==> config.mk <==
export PLATFORM = ihp-sg13g2
export DESIGN_NAME = fetch_queue_unit
export DESIGN_NICKNAME = d
export VERILOG_FILES = /design/src/rtl/fetch_queue_unit.sv
export SDC_FILE = /design/constraint.sdc
export NUM_CORES = 1
export LEC_CHECK = 0
export BUFFER_PORTS_ARGS = -buffer_cell sg13g2_buf_2
export CORE_ASPECT_RATIO = 1.2
export CORE_MARGIN = 20
export CORE_UTILIZATION = 30
export CTS_CLUSTER_DIAMETER = 40
export DETAILED_ROUTE_END_ITERATION = 16
export SYNTH_ARGS = -nofsm -noshare
export SYNTH_HDL_FRONTEND = slang
export SYNTH_SLANG_ARGS = --single-unit
export TNS_END_PERCENT = 50
==> constraint.sdc <==
create_clock -name clk -period 2.19 [get_ports clk]
set_input_delay 0.1095 -clock clk [delete_from_list [all_inputs] [get_ports clk]]
set_output_delay 0.1095 -clock clk [all_outputs]
set_load 0.01 [all_outputs]
==> src/rtl/fetch_queue_unit.sv <==
// Instruction-fetch front end: sequential PC generation, 1-cycle imem,
// DEPTH-entry {instr, pc} queue to decode, redirect squash via epoch.
module fetch_queue_unit #(
  parameter int              XLEN     = 32,
  parameter int              DEPTH    = 4,
  parameter logic [XLEN-1:0] RESET_PC = '0
) (
  input  logic            clk,
  input  logic            rst,
  output logic            imem_req,
  output logic [XLEN-1:0] imem_addr,
  input  logic            imem_rvalid,
  input  logic [XLEN-1:0] imem_rdata,
  input  logic            redirect_valid,
  input  logic [XLEN-1:0] redirect_pc,
  output logic            out_valid,
  input  logic            out_ready,
  output logic [XLEN-1:0] out_instr,
  output logic [XLEN-1:0] out_pc,
  output logic [XLEN-1:0] out_pc_plus_4,
  output logic            misalign_err
);

  localparam int AW = $clog2(DEPTH);
  localparam int CW = AW + 1;
  localparam logic [CW:0] DEPTH_W = (CW+1)'(DEPTH);

  typedef struct packed {
    logic [XLEN-1:0] instr;
    logic [XLEN-1:0] pc;
  } fq_entry_t;

  fq_entry_t       mem [DEPTH];
  logic [XLEN-1:0] pc_q;
  logic [XLEN-1:0] req_pc;
  logic [AW-1:0]   head;
  logic [AW-1:0]   tail;
  logic [CW-1:0]   count;
  logic            inflight;
  logic            epoch;
  logic            req_epoch;

  logic            pop;
  logic            push;
  logic [CW:0]     occ;
  fq_entry_t       head_e;

  // Occupancy counts the inflight word so a response always has a slot.
  always_comb begin
    occ = {1'b0, count}
        + (CW+1)'(inflight)
        - (CW+1)'(pop);
  end

  assign out_valid = rst & (count != '0)
                   & ~redirect_valid;
  assign pop       = out_valid & out_ready;
  assign imem_req  = rst & ~redirect_valid
                   & (occ < DEPTH_W);
  assign imem_addr = pc_q;
  assign push      = imem_rvalid & inflight
                   & (req_epoch == epoch)
                   & ~redirect_valid;

  assign head_e        = mem[head];
  assign out_instr     = out_valid ? head_e.instr : '0;
  assign out_pc        = out_valid ? head_e.pc : '0;
  assign out_pc_plus_4 = out_valid
                       ? head_e.pc + XLEN'(4) : '0;

  always_ff @(posedge clk) begin
    if (rst && push) begin
      mem[tail] <= '{instr: imem_rdata, pc: req_pc};
    end
  end

  always_ff @(posedge clk) begin
    if (!rst) begin
      pc_q         <= RESET_PC;
      req_pc       <= '0;
      head         <= '0;
      tail         <= '0;
      count        <= '0;
      inflight     <= 1'b0;
      epoch        <= 1'b0;
      req_epoch    <= 1'b0;
      misalign_err <= 1'b0;
    end else begin
      if (imem_req) begin
        inflight  <= 1'b1;
        req_pc    <= pc_q;
        req_epoch <= epoch;
      end else if (imem_rvalid) begin
        inflight  <= 1'b0;
      end
      if (redirect_valid) begin
        pc_q  <= {redirect_pc[XLEN-1:2], 2'b00};
        head  <= '0;
        tail  <= '0;
        count <= '0;
        epoch <= ~epoch;
        if (redirect_pc[1:0] != 2'b00) begin
          misalign_err <= 1'b1;
        end
      end else begin
        if (imem_req) begin
          pc_q <= pc_q + XLEN'(4);
        end
        if (push) begin
          tail <= tail + 1'b1;
        end
        if (pop) begin
          head <= head + 1'b1;
        end
        unique case ({push, pop})
          2'b10:   count <= count + 1'b1;
          2'b01:   count <= count - 1'b1;
          default: count <= count;
        endcase
      end
    end
  end

endmodule

==> results of run 1 <==
## metal layers
metal | share of wire (%) | vias up | global-route usage, %
Metal1 | - | 5939 | -
Metal2 | 46 | 5261 | 14.2
Metal3 | 53 | 212 | 12.6
Metal4 | 1.6 | 12 | 0
Metal5 | 0.13 | - | 0.0227
## layout by cell type (no fill, tap or decap), types with 7 or more instances in the layout
| master | count |
|---|---|
| buf_1 | 150 |
| and4_1 | 7 |
| dlygate4sd3_1 | 51 |
| nor4_1 | 13 |
| inv_2 | 17 |
| o21ai_1 | 23 |
| xor2_1 | 20 |
| buf_4 | 9 |
| nor2_1 | 53 |
| and2_1 | 72 |
| buf_2 | 206 |
| buf_8 | 17 |
| buf_16 | 104 |
| xnor2_1 | 26 |
| nand2_1 | 99 |
| tiehi | 321 |
| mux2_1 | 256 |
| inv_1 | 37 |
| nor3_1 | 17 |
| a21oi_1 | 65 |
| dfrbpq_1 | 319 |
| nand4_1 | 18 |
| mux4_1 | 62 |
| nand3_1 | 20 |
## critical path: cells and delay by family (launching register included)
| kind | cells | cell delay [ns] |
|---|---|---|
| buffers and inverters | 3 | 0.30 |
| and+or+nand+nor | 4 | 0.84 |
| muxes | 1 | 0.26 |
| AOI/OAI and AO/OA | 1 | 0.13 |
| DFF | 1 | 0.20 |
## per-stage QoR
stage	power [uW]	worst slack [ns]	cell area (um^2)	utilization, %
after detailed placement	8920	0.0354	32700	35.1
after CTS	18800	-0.0162	39000	41.9
after global routing	19100	-0.162	39100	42.0
final	18700	0.0169	39100	42.0
after floorplan	8710	0.577	30600	-
after global placement	8900	0.0373	32700	35.1
## power by group
group / internal, uW / switching (uW)
combinational: 338 / 282
sequential: 8220 / 103
clock: 7210 / 2590
## worst min path at each step
stage	startpoint	to	slack, ns	cells past startpoint
CTS	redirect_pc[30]	imem_addr[30]	0.0006	3
finish	rst	imem_addr[26]	0.03	3
global placement	misalign_err	misalign_err	0.28	2
floorplan	redirect_pc[13]	imem_addr[13]	0.22	2
global route	redirect_pc[7]	imem_addr[7]	0.01	4
detailed placement	redirect_pc[16]	imem_addr[16]	0.29	3
## layout make-up
type	count	area [um^2]	area share (%)
Inverter	26	142	0.362
Clock buffer	113	4910	12.5
Multi-Input combinational cell	797	11600	29.6
Timing Repair Buffer	424	4130	10.6
Sequential cell	321	15700	40.2
Clock inverter	33	238	0.608
Tie cell	327	2370	6.07
## registers in the layout, summed over array words and instances, names as in the netlist, named ones only
register	flops
count	3
epoch	1
head	2
imem_addr	30
inflight	1
mem	248
misalign_err	1
req_epoch	1
req_pc	30
tail	2
## what timing repair did
action                                 in CTS  in global routing
setup endpoints to repair                  20                 20
hold buffers                               51                  0
pin swaps                                  10                 17
gates resized for setup                    25                 10
setup buffers                              23                 13
endpoints found under the hold margin     141                  0
## cell families after synthesis
logic type                synth area share, %
DFF                                      55.6
muxes                                    24.8
xor gates and xnor gates                 2.36
other                                  0.0513
buffers and inverters                    3.58
and+or+nand+nor                          10.4
AOI/OAI and AO/OA                        3.26
==> summary.md, run 1 <==
| Metric | Value |
|---|---|
| Share of layout cells above drive strength 1 | between 10% and 20% |
| Cell accounting for the most synthesized area | dfrbpq_1 |
| WP data arrival | slightly above 2 ns |
| # Taps | 0 |
| Worst Setup Start Kind | flop |
| Total die area | around 120,000 um^2 |
| DRT antenna net count | 0 |
| Via/cell ratio | between 5 and 6 |
| Crit path max fanout | 6 |
| Register area share after synthesis | between 50% and 60% |
| CP peak stage delay | roughly 0.31 ns |
| Top_reg_cell synth | dfrbpq_1 |
| Vert. Die Dim | between 300 and 400 um |
| Largest net degree at the start of global routing | 17 |
| Slew headroom | 82.7% |
| DRT Metal2 WL | approximately 29 mm |
| Violated checks | fanout limit |
| R2r worst-path depth | 7 |
| Metal4 wire len | ~980 um |
| FP Rows | ~90 |
| Clock Sinks | approximately 320 |
| Port buffer count | just under 200 |
| CTS tree | done |
| Tightest Pin Transition | roughly 0.43 ns |
| Clk_skew | 0.0141 ns |
| Total CTS buffers | between 80 and 90 |
| Num ports | 200 |
| Period minus WS final | between 2 and 2.5 ns |
| Core area | just over 90,000 um^2 |
| Total wire length | just over 60 mm |
| Worst skew pair latency | approximately 0.32 ns |
| Via Count | 11,400 |
| Setup TNS | 0 ns |
| CP endpoint kind | primary output |
| Max Slew Vio Count | 0 |
| Yosys warning count | 1 |
| Critical Path RT | about 2.1 ns |
| Cell Pwr Density | about 480 nW/um^2 |
| R2R setup slack | 0.45 ns |
| RSZ-0062 raised after global routing | yes |
| Status | finished with violations |
| Max-fanout violation count | 1 |
| CTS Buffer Depth | 3 |
| DRT Pass-1 Iters | 5 |
| Antenna diodes | 0 |
| Max-cap violations | 0 |
| Wire length per cell | roughly 30 um |
| CP Cell Sequence | buf_8, buf_1, mux4_1, nand4_1, nor3_1, and4_2, nand3_1, a21oi_2, buf_2 |
| Yosys cell types | 35 |
| Layout fillers | around 5,400 |
| Syn-to-layout area delta | 38.3% |
| Non-Filler Instances | just over 2,000 |
| HP Class | in2reg |
| Final setup violation count | 0 |
| Crit Path Category | reg2out |
| H-tree depth reported by CTS | 4 |
| Synthesized cell area | approximately 28,000 um^2 |
| Post-Syn Area per Cell | about 23 um^2 |
| Vias in the first global route | 12,600 |
| RD Place Congestion | 0.574 |
| Max frequency | 460 MHz |
| Grt ovf | 0 |
| Synth top cells by count | 321 x dfrbpq_1, 256 x mux2_1, 101 x nand2_1 |
| Largest cells by area after synthesis | dfrbpq_1 56%, mux2_1 16%, mux4_1 8.4%, nand2_1 2.6%, and2_1 2.3% |
| Crit share post-route | 99.2% |
| Total track usage | approximately 6.7% |
| 1st-iter DRT viols | approximately 520 |
| Critical Path End | out_pc_plus_4[31] |
| First-pass GRT wire length | ~94 mm |
| Register bit total from synthesis | about 320 |
| Die W | between 300 and 400 um |
| Reg-to-Reg End | mem[2][32] |
| Metal3 WL | roughly 33 mm |
| Synthesized instance count | approximately 1,200 |
| Final nets | a little over 2,000 |
| Starting density of the core | a little under a third |
| Slowest cell on the critical path | and4_2 |
| DRC violations left | 0 |
| VDD IR-drop max | 8870 uV |
| Placed insts | about 1,800 |
| Post-detail-place hpwl | between 40 and 50 mm |
| Final Hold Fails | 0 |
| Critical R2R Launch | epoch |
| Root buffer selected by CTS | buf_16 |
| Initial antenna violation count | 0 |
| Synth top area share | 55.6% |
| Hold WS | 0.0287 ns |
| Leakage power | around 3.7 uW |
| Clock-pin slew on the worst setup and hold paths | 0.02 ns |
| Count leader, synth | dfrbpq_1 |
(Power assumes the default switching activity.)
==> run 2: changes to the inputs <==
--- a/config.mk
+++ b/config.mk
@@ -5,6 +5,7 @@
 export SDC_FILE = /design/constraint.sdc
 export NUM_CORES = 1
 export LEC_CHECK = 0
+export ABC_AREA = 1
 export BUFFER_PORTS_ARGS = -buffer_cell sg13g2_buf_2
 export CORE_ASPECT_RATIO = 1.2
 export CORE_MARGIN = 20
@@ -14,4 +15,4 @@
 export SYNTH_ARGS = -nofsm -noshare
 export SYNTH_HDL_FRONTEND = slang
 export SYNTH_SLANG_ARGS = --single-unit
-export TNS_END_PERCENT = 50
+export TNS_END_PERCENT = 30
==> run 2 against run 1 <==
Against the previous run:
- the run ends with fanout limit, setup timing unresolved
- sequential cell count is the same
- global-route usage rose by 0.35 points
- first-iteration DRC count up 6.2%
- area after synthesis is 1.7% higher
- clock power fell by 0.5%
- critical path depth up 16
- design area is 4.1% higher
- utilization rose by 0.88 points
- wire length grew 6.1%
- fmax decreased by 23%
- cell count grew 39%
- critical endpoint is now out_pc_plus_4[23]
- largest power group unchanged
- highest routed layer unchanged
==> summary.md, run 2 <==
| Metric | Value |
|---|---|
| Total die area | 122,000 um^2 (+1.5%) |
| Reg with most FFs | mem |
| CP peak stage delay | 0.22 ns (-0.09 ns) |
| Count leader, synth | nand2_1 |
| RSZ-0062 raised after global routing | yes |
| VDD IR-drop max | 11,200 uV (+26%) |
| Via/cell ratio | 5.29 (-5.5%) |
| Max-fanout violation count | 1 (unchanged) |
| CP endpoint kind | primary output |
| R2r worst-path depth | 18 (+11) |
| Max-cap violations | 0 (unchanged) |
| H-tree depth reported by CTS | 4 (unchanged) |
| Max frequency | 357 MHz (-23%) |
| Synth top area share | 54.6% (-0.94 points) |
| Post-detail-place hpwl | 51.2 mm (+7.1%) |
| Switching power total | 3160 uW (+6.2%) |
| Leakage power | 3.66 uW (-0.65%) |
| Clk_skew | 0.00861 ns (-0.00547 ns) |
| Tightest Pin Transition | 0.391 ns (-0.0420 ns) |
| Core area | 95,000 um^2 (+2.0%) |
| Sw Ratio | 16.7% (+0.84 points) |
| HP Class | in2reg |
| RD Place Congestion | 0.571 (-0.57%) |
| Synthesized cell area | 28,800 um^2 (+1.7%) |
| Cell Pwr Density | 464 nW/um^2 (-3.2%) |
| Placed insts | 2,579 (+43%) |
| Final instance area | 40,700 um^2 (+4.1%) |
| Max reg flops | 248 (unchanged) |
| CTS tree | done |
| Period minus WS final | 2.80 ns (+0.632 ns) |
| WP data arrival | 2.70 ns (+0.64 ns) |
| Register bit total from synthesis | 321 (unchanged) |
| Crit share post-route | 128% (+29 points) |
| Yosys warning count | 1 (unchanged) |
| Yosys cell types | 34 (-2.9%) |
| Register area share after synthesis | 54.6% (-0.94 points) |
| CTS Buffer Depth | 3 (unchanged) |
| Slew headroom | 84.4% (+1.7 points) |
| Synthesized instance count | 1,915 (+54%) |
| Commonest non-fill, non-tap cell in the layout | nand2_1 |
| Die W | 323 um (+0.75%) |
| Syn-to-layout area delta | 41.5% |
| Top_reg_cell synth | dfrbpq_1 |
| DRT antenna net count | 0 (unchanged) |
| Final setup violation count | 22 (+22) |
| DRC violations left | 0 (unchanged) |
| Multi-input logic area | 11,000 um^2 (-4.7%) |
| Post-Syn Area per Cell | 15.0 um^2 (-34%) |
| Non-Filler Instances | 2,833 (+39%) |
| Violated checks | fanout limit, setup timing |
| Port buffer count | 193 (unchanged) |
| Worst Slack Setup Final | -0.615 ns (-0.632 ns) |
| First-pass GRT wire length | 102 mm (+9.5%) |
| Layout fillers | 5,766 (+7.4%) |
| Finished Core Util | 42.9% (+0.88 points) |
| Total wire length | 66.1 mm (+6.1%) |
| Critical Path Stages | 25 (+16) |
| Root buffer selected by CTS | buf_16 |
| DRT Metal2 WL | 33.8 mm (+18%) |
| Initial antenna violation count | 0 (unchanged) |
| Metal3 WL | 30.9 mm (-5.5%) |
| Starting density of the core | 30.3% (-0.083 points) |
| Slowest cell on the critical path | dfrbpq_2 |
| Share of layout cells above drive strength 1 | 16.2% (-2.2 points) |
| # Taps | 0 (unchanged) |
| Metal4 wire len | 1.37 mm (+39%) |
| FP Rows | 89 (+1.1%) |
| 1st-iter DRT viols | 549 (+6.2%) |
| DRT Pass-1 Iters | 5 (unchanged) |
| Grt ovf | 0 (unchanged) |
| Clock Sinks | 321 (unchanged) |
| Sequential Power Share | 44.3% (about the same) |
| Worst skew pair latency | 0.32 ns (about the same) |
| Final Hold Fails | 0 (unchanged) |
| Worst Setup Start Kind | flop |
| Num ports | 200 (unchanged) |
| Total track usage | 7.03% (+0.35 points) |
| Wire length per cell | 23.3 um (-24%) |
| Total CTS buffers | 94 (+6.8%) |
| Most frequent cells in the layout | 364 x nand2_1, 357 x o21ai_1, 321 x tiehi, 320 x dfrbpq_1, 271 x buf_1 |
| Crit Path Category | reg2out |
| Vert. Die Dim | 379 um (+0.77%) |
| Internal Power | 15,700 uW (-0.17%) |
| Antenna diodes | 0 (unchanged) |
| Clock-pin slew on the worst setup and hold paths | 0.02 ns (about the same) |
| Status | finished with violations |
| Gate power share | 4.1% (+0.8 points) |
| Placed Area | 34,000 um^2 (+4.0%) |
| Max Slew Vio Count | 0 (unchanged) |
| Final Power | 18,900 uW (+0.84%) |
| Clock share of power | 51.6% (-0.7 points) |
| Critical Path RT | 2.08 ns (about the same) |
| Vias in the first global route | 15,400 (+22%) |
| Final nets | 2,843 (+38%) |
| Storage cell area | 15,700 um^2 (about the same) |
| WHS Path Cells | 3 (unchanged) |
| Via Count | 15,000 (+31%) |
| Largest cells by area after synthesis | dfrbpq_1 55%, o21ai_1 11%, nand2_1 9.5%, a21oi_1 5.7%, inv_1 3.6% |
| Critical path buffers and inverters | 10 (+7) |
| Top delay family on crit path | simple AND/OR/NAND/NOR gates |
| Largest net degree at the start of global routing | 17 (unchanged) |
| Pre-CTS WS | -0.369 ns (-0.405 ns) |
| Synth top cells by count | 378 x nand2_1, 357 x o21ai_1, 321 x dfrbpq_1 |
| Cell accounting for the most synthesized area | dfrbpq_1 |
| Crit path max fanout | 8 (+2) |
-- run 2: cell types whose count changed in the layout (fill, tap and decap cells not counted), moves of 71 or more --
cell / before / now
buf_1: 150 / 271
nand2b_1: 2 / 73
inv_1: 37 / 201
mux2_1: 256 / 0
a21oi_1: 65 / 178
nand2_1: 99 / 364
o21ai_1: 23 / 357
-- run 2: power by group through the flow --
stage	clock network [uW]	registers, uW	logic [uW]
after floorplan	0	8410	435
after global placement	0	8420	662
after detailed placement	0	8430	678
after CTS	9830	8370	767
after global routing	10100	8390	875
final	9760	8370	771
-- run 2: worst register-to-register path: stages (launching register included) --
cell and delay (ns):
dfrbpq_1 0.19, nand2_2 0.06, nor3_2 0.10, nand2_1 0.08
nor2b_2 0.07, nand2_2 0.07, nor3_2 0.10, nand4_1 0.15
nor3_2 0.12, nand4_1 0.13, buf_1 0.11, nor3_2 0.10
nand4_1 0.14, buf_2 0.12, nor3_2 0.17, inv_2 0.08
o21ai_1 0.11, nand3_1 0.11, a21oi_1 0.08
-- run 2: final timing paths --
check	startpoint	endpoint	slack, ns
worst max-delay path	flop	out_pc_plus_4[23]	-0.61
worst min-delay path	redirect_pc[24]	imem_addr[24]	0.04
worst max register to register	imem_addr[2]	imem_addr[29]	-0.03
worst min register to register	mem[0][54]	mem[0][54]	0.28
-- run 2: cells by family after synthesis --
logic type	count (synthesis)	synth area share [%]
simple gates	683	19.1
flops	321	54.6
buf+inv	330	7.54
compound gates	572	18.3
xor+xnor	7	0.353
other cells	2	0.0504
-- run 2: repair_timing --
action | in CTS | in global routing
gates resized for setup | 48 | 49
setup buffers | 54 | 25
setup endpoints to repair | 39 | 75
hold buffers | 52 | 2
cloned | 0 | 0
endpoints found under the hold margin | 96 | 2
pin swaps | 11 | 15
-- run 2: stage by stage --
| stage | hold slack [ns] | TNS (ns) |
|---|---|---|
| 2_1_floorplan | 0.249 | -0.104 |
| 3_3_place_gp | 0.276 | -2.31 |
| 3_5_place_dp | 0.279 | -3.47 |
| 4_1_cts | 0.000572 | -8.94 |
| 5_1_grt | 0.00250 | -15.84 |
| 6_report | 0.0446 | -9.35 |
-- run 2: metal layers --
| metal | vias up | track usage [%] | part of all wire, % |
|---|---|---|---|
| Metal1 | 8022 | - | - |
| Metal2 | 6703 | 16.6 | 51 |
| Metal3 | 260 | 11.9 | 47 |
| Metal4 | 2 | 0.0520 | 2.1 |
| Metal5 | - | 0 | 0.070 |
-- run 2: area by class of cell --
cell class | instances | area share (%)
Clock buffer | 113 | 11.9
Clock inverter | 42 | 0.762
Multi-Input combinational cell | 1262 | 27.1
Sequential cell | 321 | 38.6
Timing Repair Buffer | 576 | 13.1
Inverter | 192 | 2.65
Tie cell | 327 | 5.83
==> run 3: changes to the inputs <==
--- a/config.mk
+++ b/config.mk
@@ -10,8 +10,10 @@
 export CORE_ASPECT_RATIO = 1.2
 export CORE_MARGIN = 20
 export CORE_UTILIZATION = 30
+export CTS_BUF_LIST = sg13g2_buf_2 sg13g2_buf_4 sg13g2_buf_8
 export CTS_CLUSTER_DIAMETER = 40
 export DETAILED_ROUTE_END_ITERATION = 16
+export REMOVE_ABC_BUFFERS = 1
 export SYNTH_ARGS = -nofsm -noshare
 export SYNTH_HDL_FRONTEND = slang
 export SYNTH_SLANG_ARGS = --single-unit
==> run 3 against run 2 <==
Against the previous run:
- critical path depth fell by 2
- critical path type unchanged
- highest routed layer unchanged
- power fell by 23%
- global-route usage barely moved
- wire length rose by 1.2%
- die area did not move
- largest power group is now sequential cells
- via count fell by 0.55%
- clock skew rose by 0.0049 ns
- worst hold slack improved by 0.0014 ns
- the run still ends with fanout limit, setup timing unresolved
- first-iteration DRC count rose by 11%
- worst setup slack got worse by 0.025 ns
==> summary.md, run 3 (synthesized netlist as in run 2, its figures left out) <==
| Metric | Value |
|---|---|
| Vert. Die Dim | 379 um (unchanged) |
| WP data arrival | 2.72 ns (+0.02 ns) |
| Leakage power | 3.72 uW (+1.7%) |
| Starting density of the core | 30.3% (unchanged) |
| Slew headroom | 85.6% (+1.2 points) |
| Final nets | 2,833 (-0.35%) |
| Clock-pin slew on the worst setup and hold paths | 0.03 ns (about the same) |
| Final setup violation count | 20 (-9.1%) |
| Sequential Power Share | 57.2% (+13 points) |
| Total die area | 122,000 um^2 (unchanged) |
| Reg-to-Reg End | imem_addr[7] |
| Antenna diodes | 0 (unchanged) |
| Max reg flops | 248 (unchanged) |
| Crit path max fanout | 7 (-1) |
| Final Hold Fails | 0 (unchanged) |
| Clock Sinks | 321 (unchanged) |
| # Taps | 0 (unchanged) |
| R2R setup slack | -0.01 ns (+0.02 ns) |
| Gate power share | 5.2% (+1.1 points) |
| Total track usage | 7.03% (about the same) |
| Root buffer selected by CTS | buf_8 |
| Crit share post-route | 129% (+1.1 points) |
| Period minus WS final | 2.83 ns (+0.0247 ns) |
| FP Rows | 89 (unchanged) |
| H-tree depth reported by CTS | 4 (unchanged) |
| Max-cap violations | 0 (unchanged) |
| Share of layout cells above drive strength 1 | 16.0% (-0.23 points) |
| 1st-iter DRT viols | 611 (+11%) |
| DRC violations left | 0 (unchanged) |
| Max frequency | 353 MHz (-0.87%) |
| Storage cell area | 15,700 um^2 (about the same) |
| Status | finished with violations |
| Sw Ratio | 16.9% (+0.20 points) |
| VDD IR-drop max | 13,000 uV (+16%) |
| Commonest non-fill, non-tap cell in the layout | nand2_1 |
| Total CTS buffers | 86 (-8.5%) |
| Cell Pwr Density | 381 nW/um^2 (-18%) |
| Max Slew Vio Count | 0 (unchanged) |
| Total wire length | 66.9 mm (+1.2%) |
| Worst skew pair latency | 0.35 ns (+0.03 ns) |
| Layout fillers | 6,012 (+4.3%) |
| Wire length per cell | 23.8 um (+1.7%) |
| Crit Path Category | reg2out |
| CTS tree | done |
| Post-detail-place hpwl | 51.2 mm (+0.13%) |
| RSZ-0062 raised after global routing | yes |
| Most frequent cells in the layout | 373 x nand2_1, 357 x o21ai_1, 321 x tiehi, 318 x dfrbpq_1, 248 x buf_1 |
| Syn-to-layout area delta | 33.5% |
| Switching power total | 2480 uW (-22%) |
| Worst Setup Start Kind | flop |
| Clock share of power | 37.6% (-14 points) |
| Via Count | 14,900 (-0.55%) |
| Max-fanout violation count | 1 (unchanged) |
| Via/cell ratio | 5.29 (about the same) |
| Placed insts | 2,570 (-0.35%) |
| Clk_skew | 0.0135 ns (+0.00493 ns) |
| Die W | 323 um (unchanged) |
| Destination of the worst hold path | imem_addr[19] |
| Non-Filler Instances | 2,817 (-0.56%) |
| Tightest Pin Transition | 0.360 ns (-0.0306 ns) |
| Violated checks | fanout limit, setup timing |
| WHS Path Cells | 3 (unchanged) |
| Critical R2R Launch | imem_addr[2] |
| Hold WS | 0.0460 ns (+0.00142 ns) |
| Multi-input logic area | 11,000 um^2 (-0.16%) |
| Largest net degree at the start of global routing | 17 (unchanged) |
| Core area | 95,000 um^2 (unchanged) |
| R2r worst-path depth | 26 (+8) |
| HP Class | in2reg |
| DRT antenna net count | 0 (unchanged) |
| CP endpoint kind | primary output |
| DRT Pass-1 Iters | 5 (unchanged) |
| Worst Slack Setup Final | -0.639 ns (-0.0247 ns) |
| Internal Power | 12,100 uW (-23%) |
| Grt ovf | 0 (unchanged) |
| Vias in the first global route | 15,200 (-0.79%) |
| Critical Path RT | 2.08 ns (about the same) |
| Initial antenna violation count | 0 (unchanged) |
| Hold Startpoint | redirect_pc[19] |
| RD Place Congestion | 0.564 (-1.2%) |
| Reg with most FFs | mem |
| Port buffer count | 193 (unchanged) |
| Num ports | 200 (unchanged) |
| CTS Buffer Depth | 3 (unchanged) |
| First-pass GRT wire length | 101 mm (-1.1%) |
run 3: worst max-delay path, stage by stage, from the launching register on:
cell and delay, ns:
dfrbpq_2 0.19, buf_8 0.09, buf_1 0.09, nand2_1 0.06, inv_1 0.04, nor3_1 0.04, nor2_1 0.09, nand4_1 0.14
buf_2 0.12, nor3_2 0.09, nand4_1 0.12, buf_4 0.11, nor3_2 0.08, nand4_1 0.12, buf_4 0.12, nor3_2 0.09
buf_8 0.10, nand4_1 0.16, nor3_2 0.14, nand3_1 0.12, nand2_2 0.05, nand2_2 0.06, nor2b_2 0.05, buf_2 0.09
run 3: power by group through the flow:
stage               Clock [uW]  Sequential (uW)  Combinational, uW
detailed placement           0             8430                667
CTS                       5550             8360                744
global placement             0             8420                653
global route              5850             8380                860
finish                    5490             8360                764
floorplan                    0             8410                419
run 3: layer usage:
layer | routed length (um) | GRT usage [%] | vias up
Metal1 | - | - | 7980
Metal2 | 32900 | 16.0 | 6585
Metal3 | 31700 | 12.1 | 338
Metal4 | 2310 | 0.337 | 2
Metal5 | 24 | 0 | -
run 3: metrics by stage:
stage	power, uW	worst slack, ns	instance area [um^2]	util [%]	TNS (ns)
2_1_floorplan	8830	-1.75	30000	-	-426.32
3_3_place_gp	9080	-0.231	33900	35.7	-1.98
3_5_place_dp	9100	-0.364	33900	35.7	-3.75
4_1_cts	14700	-0.624	37900	39.9	-8.70
5_1_grt	15100	-0.908	38400	40.5	-14.63
6_report	14600	-0.639	38400	40.5	-8.59
run 3: how the worst max path moves through the flow:
stage          start           endpoint  slack, ns
4_1_cts         flop  out_pc_plus_4[21]      -0.62
3_3_place_gp    flop  out_pc_plus_4[21]      -0.23
5_1_grt         flop  out_pc_plus_4[28]      -0.91
6_report        flop  out_pc_plus_4[31]      -0.64
2_1_floorplan    rst       imem_addr[9]      -1.75
3_5_place_dp    flop  out_pc_plus_4[31]      -0.36
run 3: final cells by class:
| cell class | count | area share, % |
|---|---|---|
| Sequential cell | 321 | 40.9 |
| Multi-Input combinational cell | 1262 | 28.7 |
| Timing Repair Buffer | 574 | 14.3 |
| Clock buffer | 104 | 6.39 |
| Tie cell | 327 | 6.18 |
| Inverter | 192 | 2.80 |
| Clock inverter | 37 | 0.694 |
run 3: what timing repair did:
item | CTS | global route
pin swaps | 8 | 12
setup buffers | 13 | 31
gates resized for setup | 35 | 62
endpoints found under the setup margin | 35 | 86
hold buffers | 63 | 2
endpoints found under the hold margin | 155 | 2
